**src/rtl/timer_set_ctrl.sv**
```systemverilog
// Time-set controller: sequences day/hour/min/sec editing, gates the BCD counter chain and loads the edited time.
// Optional macro TIMER_SET_AUTOEXIT_EN adds an idle timeout that drops back to RUN without loading.
`timescale 1ns/1ps
module timer_set_ctrl #(
    parameter int BLINK_DIV   = 25_000_000,
    parameter int TIMEOUT_CYC = 500_000_000
) (
    input  logic       clk,
    input  logic       rst,
    input  logic       btn_mode,
    input  logic       btn_inc,
    input  logic       btn_dec,
    input  logic [3:0] cur_day,
    input  logic [3:0] cur_hour_h,
    input  logic [3:0] cur_hour_l,
    input  logic [3:0] cur_min_h,
    input  logic [3:0] cur_min_l,
    input  logic [3:0] cur_sec_h,
    input  logic [3:0] cur_sec_l,
    output logic       run_en,
    output logic       load,
    output logic [3:0] ld_day,
    output logic [3:0] ld_hour_h,
    output logic [3:0] ld_hour_l,
    output logic [3:0] ld_min_h,
    output logic [3:0] ld_min_l,
    output logic [3:0] ld_sec_h,
    output logic [3:0] ld_sec_l,
    output logic [3:0] field_sel,
    output logic       blink
);

    typedef enum logic [2:0] {RUN, SET_DAY, SET_HOUR, SET_MIN, SET_SEC, APPLY} state_t;

    localparam int BW = (BLINK_DIV > 1) ? $clog2(BLINK_DIV) : 1;
    localparam logic [BW-1:0] BLINK_LAST = BW'(BLINK_DIV - 1);

    state_t state, next_state;
    logic [BW-1:0] blink_cnt;
    logic [3:0] e_day;
    logic [7:0] e_hour, e_min, e_sec;
    logic any_btn, edit_ev, idle_exp;

    function automatic logic is_set(input state_t s);
        return (s == SET_DAY) || (s == SET_HOUR) || (s == SET_MIN) || (s == SET_SEC);
    endfunction

    function automatic logic [3:0] sel_of(input state_t s);
        case (s)
            SET_DAY:  return 4'b1000;
            SET_HOUR: return 4'b0100;
            SET_MIN:  return 4'b0010;
            SET_SEC:  return 4'b0001;
            default:  return 4'b0000;
        endcase
    endfunction

    function automatic logic [3:0] day_step(input logic [3:0] v, input logic up);
        if (up)
            return (v >= 4'd9) ? 4'd0 : v + 4'd1;
        return (v == 4'd0) ? 4'd9 : v - 4'd1;
    endfunction

    // Two-digit BCD step with wrap at 00 / top (top is BCD, e.g. 8'h23 or 8'h59).
    function automatic logic [7:0] pair_step(input logic [7:0] v, input logic up, input logic [7:0] top);
        if (up) begin
            if (v == top)          return 8'h00;
            if (v[3:0] == 4'd9)    return {v[7:4] + 4'd1, 4'd0};
            return {v[7:4], v[3:0] + 4'd1};
        end
        if (v == 8'h00)            return top;
        if (v[3:0] == 4'd0)        return {v[7:4] - 4'd1, 4'd9};
        return {v[7:4], v[3:0] - 4'd1};
    endfunction

    // With a legal low digit, raw byte compare matches numeric BCD order.
    function automatic logic [7:0] pair_clamp(input logic [7:0] v, input logic [7:0] top);
        return (v[3:0] <= 4'd9 && v <= top) ? v : 8'h00;
    endfunction

    assign any_btn = btn_mode | btn_inc | btn_dec;
    assign edit_ev = is_set(state) & ~btn_mode & (btn_inc | btn_dec);

`ifdef TIMER_SET_AUTOEXIT_EN
    localparam int TW = (TIMEOUT_CYC > 1) ? $clog2(TIMEOUT_CYC) : 1;
    localparam logic [TW-1:0] IDLE_LAST = TW'(TIMEOUT_CYC - 1);
    logic [TW-1:0] idle_cnt;

    assign idle_exp = is_set(state) && !any_btn && (idle_cnt == IDLE_LAST);

    always_ff @(posedge clk) begin
        if (rst)
            idle_cnt <= '0;
        else if (!is_set(next_state) || next_state != state || any_btn)
            idle_cnt <= '0;
        else
            idle_cnt <= idle_cnt + TW'(1);
    end
`else
    assign idle_exp = 1'b0;
`endif

    always_comb begin
        next_state = state;
        case (state)
            RUN:      if (btn_mode) next_state = SET_DAY;
            SET_DAY:  if (btn_mode) next_state = SET_HOUR;
            SET_HOUR: if (btn_mode) next_state = SET_MIN;
            SET_MIN:  if (btn_mode) next_state = SET_SEC;
            SET_SEC:  if (btn_mode) next_state = APPLY;
            APPLY:    next_state = RUN;
            default:  next_state = RUN;
        endcase
        if (idle_exp)
            next_state = RUN;
    end

    always_ff @(posedge clk) begin
        if (rst) begin
            state     <= RUN;
            run_en    <= 1'b0;
            load      <= 1'b0;
            field_sel <= 4'b0000;
            blink     <= 1'b0;
            blink_cnt <= '0;
        end else begin
            state     <= next_state;
            run_en    <= (next_state == RUN);
            load      <= (next_state == APPLY);
            field_sel <= sel_of(next_state);
            if (!is_set(next_state) || next_state != state || edit_ev) begin
                blink_cnt <= '0;
                blink     <= 1'b0;
            end else if (blink_cnt == BLINK_LAST) begin
                blink_cnt <= '0;
                blink     <= ~blink;
            end else begin
                blink_cnt <= blink_cnt + BW'(1);
            end
        end
    end

    always_ff @(posedge clk) begin
        if (rst) begin
            e_day  <= 4'd0;
            e_hour <= 8'h00;
            e_min  <= 8'h00;
            e_sec  <= 8'h00;
        end else if (state == RUN && btn_mode) begin
            e_day  <= (cur_day <= 4'd9) ? cur_day : 4'd0;
            e_hour <= pair_clamp({cur_hour_h, cur_hour_l}, 8'h23);
            e_min  <= pair_clamp({cur_min_h, cur_min_l}, 8'h59);
            e_sec  <= pair_clamp({cur_sec_h, cur_sec_l}, 8'h59);
        end else if (edit_ev && (btn_inc ^ btn_dec)) begin
            case (state)
                SET_DAY:  e_day  <= day_step(e_day, btn_inc);
                SET_HOUR: e_hour <= pair_step(e_hour, btn_inc, 8'h23);
                SET_MIN:  e_min  <= pair_step(e_min, btn_inc, 8'h59);
                SET_SEC:  e_sec  <= pair_step(e_sec, btn_inc, 8'h59);
                default:  ;
            endcase
        end
    end

    always_ff @(posedge clk) begin
        if (rst) begin
            ld_day    <= 4'd0;
            ld_hour_h <= 4'd0;
            ld_hour_l <= 4'd0;
            ld_min_h  <= 4'd0;
            ld_min_l  <= 4'd0;
            ld_sec_h  <= 4'd0;
            ld_sec_l  <= 4'd0;
        end else if (next_state == APPLY) begin
            ld_day                 <= e_day;
            {ld_hour_h, ld_hour_l} <= e_hour;
            {ld_min_h, ld_min_l}   <= e_min;
            {ld_sec_h, ld_sec_l}   <= e_sec;
        end
    end

endmodule
```
**config.mk**
```make
export PLATFORM = asap7
export DESIGN_NAME = timer_set_ctrl
export DESIGN_NICKNAME = d
export VERILOG_FILES = /design/src/rtl/timer_set_ctrl.sv
export SDC_FILE = /design/constraint.sdc
export NUM_CORES = 1
export LEC_CHECK = 0
export ABC_CLOCK_PERIOD_IN_PS = 1081
export BUFFER_PORTS_ARGS = -buffer_cell BUFx2_ASAP7_75t_R
export CORE_ASPECT_RATIO = 1.5
export CORE_MARGIN = 1.5
export CORE_UTILIZATION = 62
export CORNER = WC
export CTS_BUF_LIST = BUFx4_ASAP7_75t_R BUFx8_ASAP7_75t_R BUFx16f_ASAP7_75t_R
export CTS_CLUSTER_SIZE = 28
export DETAILED_ROUTE_END_ITERATION = 12
export PLACE_DENSITY = 0.85
export SLEW_MARGIN = 40
export SYNTH_ARGS = -nofsm -noshare
export SYNTH_HDL_FRONTEND = slang
export SYNTH_SLANG_ARGS = --single-unit
```
**constraint.sdc**
```tcl
# times in ps, capacitances in fF
create_clock -name clk -period 1081 [get_ports clk]
set_clock_uncertainty 5 [all_clocks]
set_input_delay 324.3 -clock clk [delete_from_list [all_inputs] [get_ports clk]]
set_output_delay 324.3 -clock clk [all_outputs]
set_load 1 [all_outputs]
```
==> results of run 1 <==
==> worst max-delay path, stage by stage <==
cell     delay, ps
BUFx2           70
XNOR2x2         85
OR3x1           46
AO21x1          66
AO221x1         98
AO21x1          46
AO32x1          46
==> power by group through the flow <==
stage	clock network, mW	registers (mW)	logic (mW)
floorplan	0	0.0884	0.0451
global route	0.0566	0.0923	0.0434
CTS	0.0544	0.0918	0.0412
finish	0.0545	0.0919	0.0418
global placement	0	0.0951	0.0402
detailed placement	0	0.0952	0.0411
==> area by class of cell <==
cell class | count | area (µm²) | share of cell area [%]
well taps | 100 | 2.92 | 3.51
clock buffers | 12 | 1.74 | 2.09
repair buffers | 75 | 5.64 | 6.78
inverters | 78 | 3.43 | 4.12
flip-flops and latches | 91 | 26.5 | 31.9
multi-input cells | 386 | 42.1 | 50.6
clock inverters | 4 | 0.802 | 0.964
==> flip-flops by register name, indices dropped and copies added (netlist names), 8 cells and up <==
signal     count
blink_cnt     25
e_hour         8
e_min          8
e_sec          8
==> per-stage QoR <==
| stage | cell area [µm²] | hold slack, ps |
|---|---|---|
| final | 83.2 | 71.7 |
| after global routing | 83.2 | 74.1 |
| after CTS | 82.7 | 72.6 |
| after detailed placement | 80.2 | 72.9 |
| after global placement | 80.2 | 72.7 |
| after floorplan | 76.9 | 69.9 |
==> layout by cell type (no fill, tap or decap), types with 7 or more instances in the layout <==
master / n
INVx1: 77
AO32x1: 8
OAI21x1: 11
OR2x2: 12
AO221x1: 11
AND4x1: 12
AOI21x1: 8
DFFHQNx1: 91
XOR2x2: 7
AND2x2: 23
AO21x1: 28
BUFx4: 9
OA211x2: 22
OR3x1: 24
NOR2x1: 21
XNOR2x2: 16
BUFx2: 71
NAND2x1: 50
AND3x1: 42
OAI22x1: 31
OR4x1: 12
OA21x2: 7
==> routing by layer <==
layer	global-route usage, %	share of wire (%)	up-vias
M2	16.6	33	2994
M3	21.0	56	283
M5	2.58	3.4	0
M6	0	0	0
M7	0	0	-
M1	-	-	2187
M4	2.25	7.3	58
==> synth_stat cells, types with 4 or more instances <==
cell type   n  area (µm²)
DFFHQNx1   91        26.5
INVx1      78        3.41
BUFx2      63        4.59
NAND2x1    50        4.37
AND3x1     42        3.67
OAI22x1    31        4.52
AO21x1     28        2.45
OR3x1      24        2.10
AND2x2     23        2.01
OA211x2    22        2.57
NOR2x1     21        1.84
XNOR2x2    16        2.57
AND4x1     12        1.22
OR2x2      12        1.05
OR4x1      12        1.22
AO221x1    11        1.60
OAI21x1    11        1.28
AO32x1      8       0.933
AOI21x1     8       0.933
OA21x2      7       0.714
XOR2x2      7        1.12
AOI211x1    6        1.05
OR5x1       6       0.700
AO22x1      5       0.656
AOI221x1    5        1.02
AND5x1      4       0.467
OR4x2       4       0.467
==> cell families (layout without fill, tap and decap cells) <==
| kind of cell | Yosys count | count (layout) | share of synthesized area (%) |
|---|---|---|---|
| XOR/XNOR | 24 | 24 | 5.02 |
| AO/OA/AOI/OAI | 145 | 145 | 23.7 |
| AND/OR/NAND/NOR | 217 | 217 | 26.1 |
| buffers and inverters | 143 | 169 | 10.7 |
| flip-flops | 91 | 91 | 34.5 |
==> worst paths after layout <==
path,from,cells past startpoint,to
hold / removal,ld_sec_h[1]$_SDFFE_PP0P_,1,ld_sec_h[1]$_SDFFE_PP0P_
setup / recovery,btn_inc,7,e_hour[6]$_SDFFE_PP0P_
hold reg to reg,ld_sec_h[1]$_SDFFE_PP0P_,1,ld_sec_h[1]$_SDFFE_PP0P_
setup reg to reg,blink_cnt[0]$_SDFF_PP0_,6,blink_cnt[21]$_SDFF_PP0_
==> results.toml, run 1 <==
[critical_path]
critPathCaptureType = "flop"
startpoint_type = "primary input"
cp.required_ps = 1169
crit_fanout = 20
r2r_slack_ps = 502
critical_path_class = "in2reg"
arrival_ps = 791

[route]
route.m3.wl_um = 843
vias = 5522
ant_nets = 0
routedWlPerCell_um = 2.00
route.m4.wl_um = 109
drtIter0Drc = 201
firstDrtPassIters = 4
wl_m2_um = 490
wirelength_mm = 1.49
drc = 0
routed_via_density = 7.40

[die]
die_area_um2 = 201
die_x_um = 12.1
initial_core_util_pct = 62.8
num_io_pins = 68
die_h_um = 16.6
rows = 50
core_area_um2 = 122

[timing]
finalSetupViolCount = 0
slew_headroom_pct = 43.5
layout_min_cycle_time_ps = 703
setup_tns_ps = 0
rsz0062_at_grt = "no"
clock.fmax_ghz = 1.42
slew_viol_final = 0
timing.final.ws_setup_ps = 378
tightest_slew_ps = 181
hold_violations = 0
fin_crit_sh_pct = 65.1

[layout]
post_layout_nonfiller_instances = 746
num-fill-cells = 648
layout-drive-gt1-share_pct = 29.6
antenna_cells_inserted = 0
layout.nets = 674
area_growth_syn_to_layout_pct = 8.13
final_util_pct = 67.9

[power_and_ir_drop]
power_mw = 0.188
peakVddDrop_uv = 875
switching_share_pct = 30.3
p_per_area_nw_per_um2 = 2260
pwr-share-seq_pct = 48.8
total_leakage_power_nw = 1010
clkPwrFrac_pct = 29.0
p_switching_mw = 0.0570
p_comb_share_pct = 22.2
p_int_mw = 0.130

[clock_tree]
clockBufferDepth = 2
cts_tree = "done"
holdBufCountCts = 0
clock_sinks = 91
cts_buffers = 9
cts-root-buf = "BUFx4"
insertion_delay_ps = 98
clk_pin_slew_ps = 44
h-tree-depth = 3
post-cts-setup-buffers = 0
cts_resized = 0

[min_path]
min_path_type = "reg2reg"

[global_routing]
grt-ovfl-total = 0
grt_max_degree = 23
grt_pass1_wl_mm = 2.44
grt_usage_pct = 8.89
grt_pass1_vias = 5279

[placement]
place_inst = 726
dpl.hpwl_mm = 1.13
port_buffers = 67
post-place-ws_ps = 275
globalplace.congestion = 0.555

[yosys]
ys_types = 36
synthArstFlopShare_pct = 0
ys_ff_latch = 91
yosysWarningCount = 1
netlist_area_um2 = 76.9
synth_area_per_cell_um2 = 0.124
synth_ff_type = "DFFHQNx1"
synthCells = 620
synth_fp_nets = 653
yosysSeqAreaShare_pct = 34.5

[run]
maxCapViolCount = 0

[status]
outcome = "completed"
Power figures use the tool's default switching activity.
==> inputs of run 2 (changes only) <==
--- a/config.mk
+++ b/config.mk
@@ -5,16 +5,17 @@
 export SDC_FILE = /design/constraint.sdc
 export NUM_CORES = 1
 export LEC_CHECK = 0
-export ABC_CLOCK_PERIOD_IN_PS = 1081
+export ABC_AREA = 1
+export ABC_CLOCK_PERIOD_IN_PS = 610
 export BUFFER_PORTS_ARGS = -buffer_cell BUFx2_ASAP7_75t_R
 export CORE_ASPECT_RATIO = 1.5
 export CORE_MARGIN = 1.5
-export CORE_UTILIZATION = 62
+export CORE_UTILIZATION = 54
 export CORNER = WC
 export CTS_BUF_LIST = BUFx4_ASAP7_75t_R BUFx8_ASAP7_75t_R BUFx16f_ASAP7_75t_R
 export CTS_CLUSTER_SIZE = 28
 export DETAILED_ROUTE_END_ITERATION = 12
-export PLACE_DENSITY = 0.85
+export PLACE_DENSITY = 0.79
 export SLEW_MARGIN = 40
 export SYNTH_ARGS = -nofsm -noshare
 export SYNTH_HDL_FRONTEND = slang
==> constraint.sdc (replaced) <==
# times in ps, capacitances in fF
create_clock -name clk -period 610 [get_ports clk]
set_clock_uncertainty 5 [all_clocks]
set_input_delay 183 -clock clk [delete_from_list [all_inputs] [get_ports clk]]
set_output_delay 183 -clock clk [all_outputs]
set_load 1 [all_outputs]
==> run 2 against run 1 <==
  * Flip-flop and latch count is the same
  * Combinational power grew 85%
  * Non-clock buffer count is 3 higher
  * Sequential power up 64%
  * Count of clock-buffer cells in the layout grew 1
  * Synthesized area rose by 11%
  * Clock power up 66%
  * Via count is 4.9% higher
  * Critical path type is now reg2reg
  * Highest routed layer unchanged
==> results.toml, run 2 <==
[status]
outcome = "completed"

[die]
die_x_um = 13.3
rows = 56
die_area_um2 = 244
initial_core_util_pct = 55.4
core_area_um2 = 154
num_io_pins = 68
die_h_um = 18.4

[placement]
globalplace.congestion = 0.585
place_inst = 874
dpl.hpwl_mm = 1.30
port_buffers = 67
post-place-ws_ps = 79.1

[yosys]
synthSimpleGateAreaFrac_pct = 31.1
yosys.area.top_type = "DFFHQNx1"
yosysMostFrequentCell = "INVx1"
netlist.area_leader.share_pct = 31.1
synth_comb_area_leader = "simple AND/OR/NAND/NOR gates"
synth_fp_nets = 742
synth-adder-area-share_pct = 0
synthCells = 709
ys_types = 30
synth-xor-area-share_pct = 6.57
synth_area_per_cell_um2 = 0.121
synth_ff_type = "DFFHQNx1"
yosysWarningCount = 1
synth_commonest_cells = "INVx1, NOR2x1, DFFHQNx1"
synth_area_leaders = "DFFHQNx1, NOR2x1, NAND2x1"
yosysSeqAreaShare_pct = 31.1
synth_compound_area_share_pct = 22.6
netlist_area_um2 = 85.5
ys_ff_latch = 91
synthArstFlopShare_pct = 0

[power_and_ir_drop]
p_int_mw = 0.219
pwr-share-seq_pct = 47.4
total_leakage_power_nw = 1070
p_per_area_nw_per_um2 = 3390
p_comb_share_pct = 24.3
switching_share_pct = 31.2
p_switching_mw = 0.0998
clkPwrFrac_pct = 28.4
peakVddDrop_uv = 1840

[min_path]
min_path_type = "reg2reg"

[clock_tree]
holdBufCountCts = 0
h-tree-depth = 3
clockBufferDepth = 2
cts_buffers = 9
clk_pin_slew_ps = 41
cts_tree = "done"
clock_sinks = 91
cts-root-buf = "BUFx4"
post-cts-setup-buffers = 0
cts_resized = 0
insertion_delay_ps = 96

[timing]
hold_ws_ps = 89.1
slew_headroom_pct = 46.2
hold_violations = 0
tightest_slew_ps = 172
rsz0062_at_grt = "no"
finalSetupViolCount = 0
layout_min_cycle_time_ps = 483
slew_viol_final = 0
fin_crit_sh_pct = 79.2
setup_tns_ps = 0
clock.fmax_ghz = 2.07
timing.final.ws_setup_ps = 127

[route]
drc = 0
firstDrtPassIters = 3
wirelength_mm = 1.61
routedWlPerCell_um = 1.81
ant_nets = 0
route.m4.wl_um = 111
vias = 5794
route.m3.wl_um = 894
routed_via_density = 6.52
drtIter0Drc = 88
wl_m2_um = 547

[critical_path]
cpMaxStageDelayCell = "DFFHQNx1"
cpPeakStageDelay_ps = 121
critical_path_class = "reg2reg"
critPathCaptureType = "flop"
arrival_ps = 568
cp.required_ps = 695
crit_family = "simple AND/OR/NAND/NOR gates"
path_cells = "NAND3x1 -> NOR2x2 -> AOI21x1 -> NOR2x2 -> NAND2x1 -> AOI21x1"
r2r_slack_ps = 127
crit_fanout = 17
startpoint_type = "flop"
critical_path_buf_inv_count = 0

[layout]
layout.nets = 806
final_util_pct = 61.0
layout-drive-gt1-share_pct = 24.3
area_growth_syn_to_layout_pct = 10.2
antenna_cells_inserted = 0
post_layout_nonfiller_instances = 889
layout_commonest_cell = "INVx1"
largest_register_ffs = 25
final_cell_mix = "INVx1, NOR2x1, DFFHQNx1"
regMostFlops = "blink_cnt"

[run]
maxCapViolCount = 0

[global_routing]
grt_pass1_vias = 5741
grt_max_degree = 32
grt_pass1_wl_mm = 2.66
grt-ovfl-total = 0
grt_usage_pct = 8.13
-- run 2: cell count changes after synthesis, moves of 12 or more --
| cell | previous run | this run |
|---|---|---|
| INVx1 | 78 | 110 |
| NOR2x1 | 21 | 92 |
| AO22x1 | 5 | 28 |
| OR3x1 | 24 | 10 |
| OAI21x1 | 11 | 42 |
| AND3x1 | 42 | 26 |
| OR4x1 | 12 | 0 |
| XOR2x2 | 7 | 25 |
| NAND2x1 | 50 | 79 |
| OAI22x1 | 31 | 7 |
| OA211x2 | 22 | 0 |
| NAND3x1 | 0 | 12 |
| AOI21x1 | 8 | 44 |
| BUFx2 | 63 | 17 |
-- run 2: tightest hold or removal path, cell delays in order (launching register included) --
cell and delay (ps):
DFFHQNx1 76, INVx1 14, AO22x1 29
-- run 2: stage by stage --
| step | cell area [µm²] | total power, mW |
|---|---|---|
| 2_1_floorplan | 85.5 | 0.224 |
| 3_3_place_gp | 92.2 | 0.233 |
| 3_5_place_dp | 92.2 | 0.234 |
| 4_1_cts | 94.1 | 0.320 |
| 5_1_grt | 94.1 | 0.328 |
| 6_report | 94.1 | 0.319 |
-- run 2: area by class of cell --
type / instances / area [µm²]
Tap cell: 112 / 3.27
Sequential cell: 91 / 26.5
Clock buffer: 13 / 1.76
Multi-Input combinational cell: 476 / 51.5
Inverter: 117 / 5.23
Fill cell: 841 / 60.2
Clock inverter: 2 / 0.175
Timing Repair Buffer: 78 / 5.70
-- run 2: worst paths after layout --
| check | from | end | depth (start not counted) |
|---|---|---|---|
| hold / removal | ld_day[1]$_SDFFE_PP0P_ | ld_day[1]$_SDFFE_PP0P_ | 2 |
| setup reg to reg | state[0]$_SDFF_PP0_ | e_hour[4]$_SDFFE_PP0P_ | 6 |
| hold reg to reg | ld_day[1]$_SDFFE_PP0P_ | ld_day[1]$_SDFFE_PP0P_ | 2 |
| setup / recovery | state[0]$_SDFF_PP0_ | e_hour[4]$_SDFFE_PP0P_ | 6 |
-- run 2: cells by family after synthesis --
family,after synthesis
buffers and inverters,142
and+or+nand+nor,275
AOI/OAI and AO/OA,166
DFF,91
xor gates and xnor gates,35
-- run 2: power by group through the flow --
stage	clock network (mW)	logic, mW	registers [mW]
floorplan	0	0.0689	0.155
global placement	0	0.0758	0.157
detailed placement	0	0.0771	0.157
CTS	0.0913	0.0774	0.151
global route	0.0951	0.0814	0.152
finish	0.0906	0.0775	0.151
-- run 2: routing by layer --
metal / vias to the layer above / global-route usage, % / share of wire, %
M1: 2388 / - / -
M2: 3090 / 15.7 / 34
M3: 260 / 18.8 / 55
M4: 56 / 2.01 / 6.9
M5: 0 / 2.41 / 3.7
M6: 0 / 0 / 0
M7: - / 0 / 0
==> inputs of run 3 (changes only) <==
--- a/config.mk
+++ b/config.mk
@@ -6,16 +6,16 @@
 export NUM_CORES = 1
 export LEC_CHECK = 0
 export ABC_AREA = 1
-export ABC_CLOCK_PERIOD_IN_PS = 610
+export ABC_CLOCK_PERIOD_IN_PS = 460
 export BUFFER_PORTS_ARGS = -buffer_cell BUFx2_ASAP7_75t_R
 export CORE_ASPECT_RATIO = 1.5
 export CORE_MARGIN = 1.5
-export CORE_UTILIZATION = 54
+export CORE_UTILIZATION = 60
 export CORNER = WC
 export CTS_BUF_LIST = BUFx4_ASAP7_75t_R BUFx8_ASAP7_75t_R BUFx16f_ASAP7_75t_R
 export CTS_CLUSTER_SIZE = 28
 export DETAILED_ROUTE_END_ITERATION = 12
-export PLACE_DENSITY = 0.79
+export PLACE_DENSITY = 0.83
 export SLEW_MARGIN = 40
 export SYNTH_ARGS = -nofsm -noshare
 export SYNTH_HDL_FRONTEND = slang
==> constraint.sdc (replaced) <==
# times in ps, capacitances in fF
create_clock -name clk -period 460 [get_ports clk]
set_clock_uncertainty 5 [all_clocks]
set_input_delay 138 -clock clk [delete_from_list [all_inputs] [get_ports clk]]
set_output_delay 138 -clock clk [all_outputs]
set_load 1 [all_outputs]
==> run 3 against run 2 <==
  * Via count rose by 1.9%
  * Register-to-register slack worse by 110 ps
  * Critical path depth up 2
  * Wire length decreased by 0.37%
  * Total power increased by 32%
  * Combinational power is 41% higher
  * Largest power group unchanged
==> results.toml, run 3 (synthesis gave the netlist of run 2 again) <==
[critical_path]
critical_path_buf_inv_count = 2
path_cells = "INVx2 -> NOR2x1 -> AOI21x1 -> BUFx2 -> AOI22x1 -> NAND2x1 -> NOR2x1 -> NOR2x2"
startpoint_type = "flop"
cpPeakStageDelay_ps = 115
critical_path_class = "reg2reg"
cp.required_ps = 530
crit_fanout = 7
r2r_end = "e_min[6]$_SDFFE_PP0P_"
cpMaxStageDelayCell = "DFFHQNx1"
r2r_cells = 8
r2r_slack_ps = 19
r2r_start = "state[2]$_SDFF_PP0_"
arrival_ps = 511
cp_common_cell = "NOR2x1"
critPathCaptureType = "flop"
crit_family = "simple AND/OR/NAND/NOR gates"

[placement]
globalplace.congestion = 0.550
place_area_um2 = 94.0
post-place-ws_ps = -4.42
dpl.hpwl_mm = 1.29
place_inst = 889
port_buffers = 67

[timing]
hold_ws_ps = 73.6
hold_violations = 0
slew_headroom_pct = 45.5
fin_crit_sh_pct = 95.8
timing.final.ws_setup_ps = 19.2
layout_min_cycle_time_ps = 441
tightest_slew_ps = 174
slew_viol_final = 0
clock.fmax_ghz = 2.27
finalSetupViolCount = 0
rsz0062_at_grt = "no"

[die]
num_io_pins = 68
rows = 53
die_x_um = 12.7
die_h_um = 17.6
initial_core_util_pct = 61.4
core_area_um2 = 139
die_area_um2 = 224

[clock_tree]
cts_resized = 0
clockBufferDepth = 2
cts_tree = "done"
cts-root-buf = "BUFx4"
cts_buffers = 9
post-cts-setup-buffers = 0
clock_sinks = 91
holdBufCountCts = 0
h-tree-depth = 3
insertion_delay_ps = 95
clk_pin_slew_ps = 40

[global_routing]
grt_usage_pct = 8.85
grt_pass1_wl_mm = 2.65
grt_pass1_vias = 5906
grt-ovfl-total = 0
grt_max_degree = 32

[layout]
layout_commonest_cell = "INVx1"
layout-drive-gt1-share_pct = 26.6
regMostFlops = "blink_cnt"
post_layout_nonfiller_instances = 907
area_growth_syn_to_layout_pct = 12.3
postLayoutCellArea_um2 = 96.0
multi_input_area_um2 = 51.5
antenna_cells_inserted = 0
regArea_um2 = 26.5
layout.nets = 829
final_cell_mix = "INVx1, BUFx2, NOR2x1"
largest_register_ffs = 25
num-fill-cells = 716

[route]
routed_via_density = 6.51
wirelength_mm = 1.61
vias = 5903
ant_nets = 0
firstDrtPassIters = 3
drtIter0Drc = 82
drc = 0
routedWlPerCell_um = 1.77

[power_and_ir_drop]
peakVddDrop_uv = 1980
p_per_area_nw_per_um2 = 4400
total_leakage_power_nw = 1110

[min_path]
min_from = "cur_min_l[3]"
holdPathEnd = "e_min[3]$_SDFFE_PP0P_"
whs_path_depth = 3
min_path_type = "in2reg"

[run]
maxCapViolCount = 0

[status]
outcome = "completed"
==> run 3: cell count changes in the layout (fill, tap and decap cells not counted), sizes merged <==
| cell | delta |
|---|---|
| BUF | +23 |
| INV | +1 |
==> run 3: final cells by class <==
type,instances,share of cell area [%]
repair buffers,101,8.14
well taps,106,3.22
inverters,117,5.45
clock buffers,13,1.69
multi-input cells,476,53.6
clock inverters,3,0.228
flip-flops and latches,91,27.7
==> run 3: power by group <==
part | leakage (nW) | total, mW | switching (mW) | internal (mW)
Sequential | 235 | 0.199 | 0.00703 | 0.192
Combinational | 842 | 0.109 | 0.0643 | 0.0441
Clock | 31.7 | 0.114 | 0.0608 | 0.0529
==> run 3: metal layers <==
layer,wire [µm],up-vias,global-route usage [%]
M4,114,64,2.13
M6,0,0,0
M2,582,3141,17.6
M1,-,2435,-
M3,849,263,20.1
M7,0,-,0
M5,59,0,2.73
==> run 3: worst max-delay path by stage <==
stage | end | depth (start not counted) | slack, ps | start
6_report | e_min[6]$_SDFFE_PP0P_ | 8 | 19 | state[2]$_SDFF_PP0_
5_1_grt | e_min[6]$_SDFFE_PP0P_ | 8 | 6 | state[2]$_SDFF_PP0_
4_1_cts | e_min[6]$_SDFFE_PP0P_ | 8 | 10 | state[0]$_SDFF_PP0_
3_5_place_dp | e_hour[6]$_SDFFE_PP0P_ | 9 | -4 | btn_inc
3_3_place_gp | e_hour[7]$_SDFFE_PP0P_ | 9 | 6 | btn_inc
2_1_floorplan | e_min[6]$_SDFFE_PP0P_ | 9 | 0.6 | btn_inc
==> run 3: worst min-delay path, delay by kind of cell <==
family	cells	cell delay (ps)
compound gates	2	33
buf+inv	1	28
==> run 3: stage by stage <==
stage / power (mW) / TNS (ps) / util [%]
after detailed placement: 0.315 / -10.4 / 67.6
after CTS: 0.422 / 0 / 68.9
final: 0.422 / 0 / 69.0
after global routing: 0.433 / 0 / 69.0
after global placement: 0.313 / 0 / 67.6
after floorplan: 0.297 / 0 / -
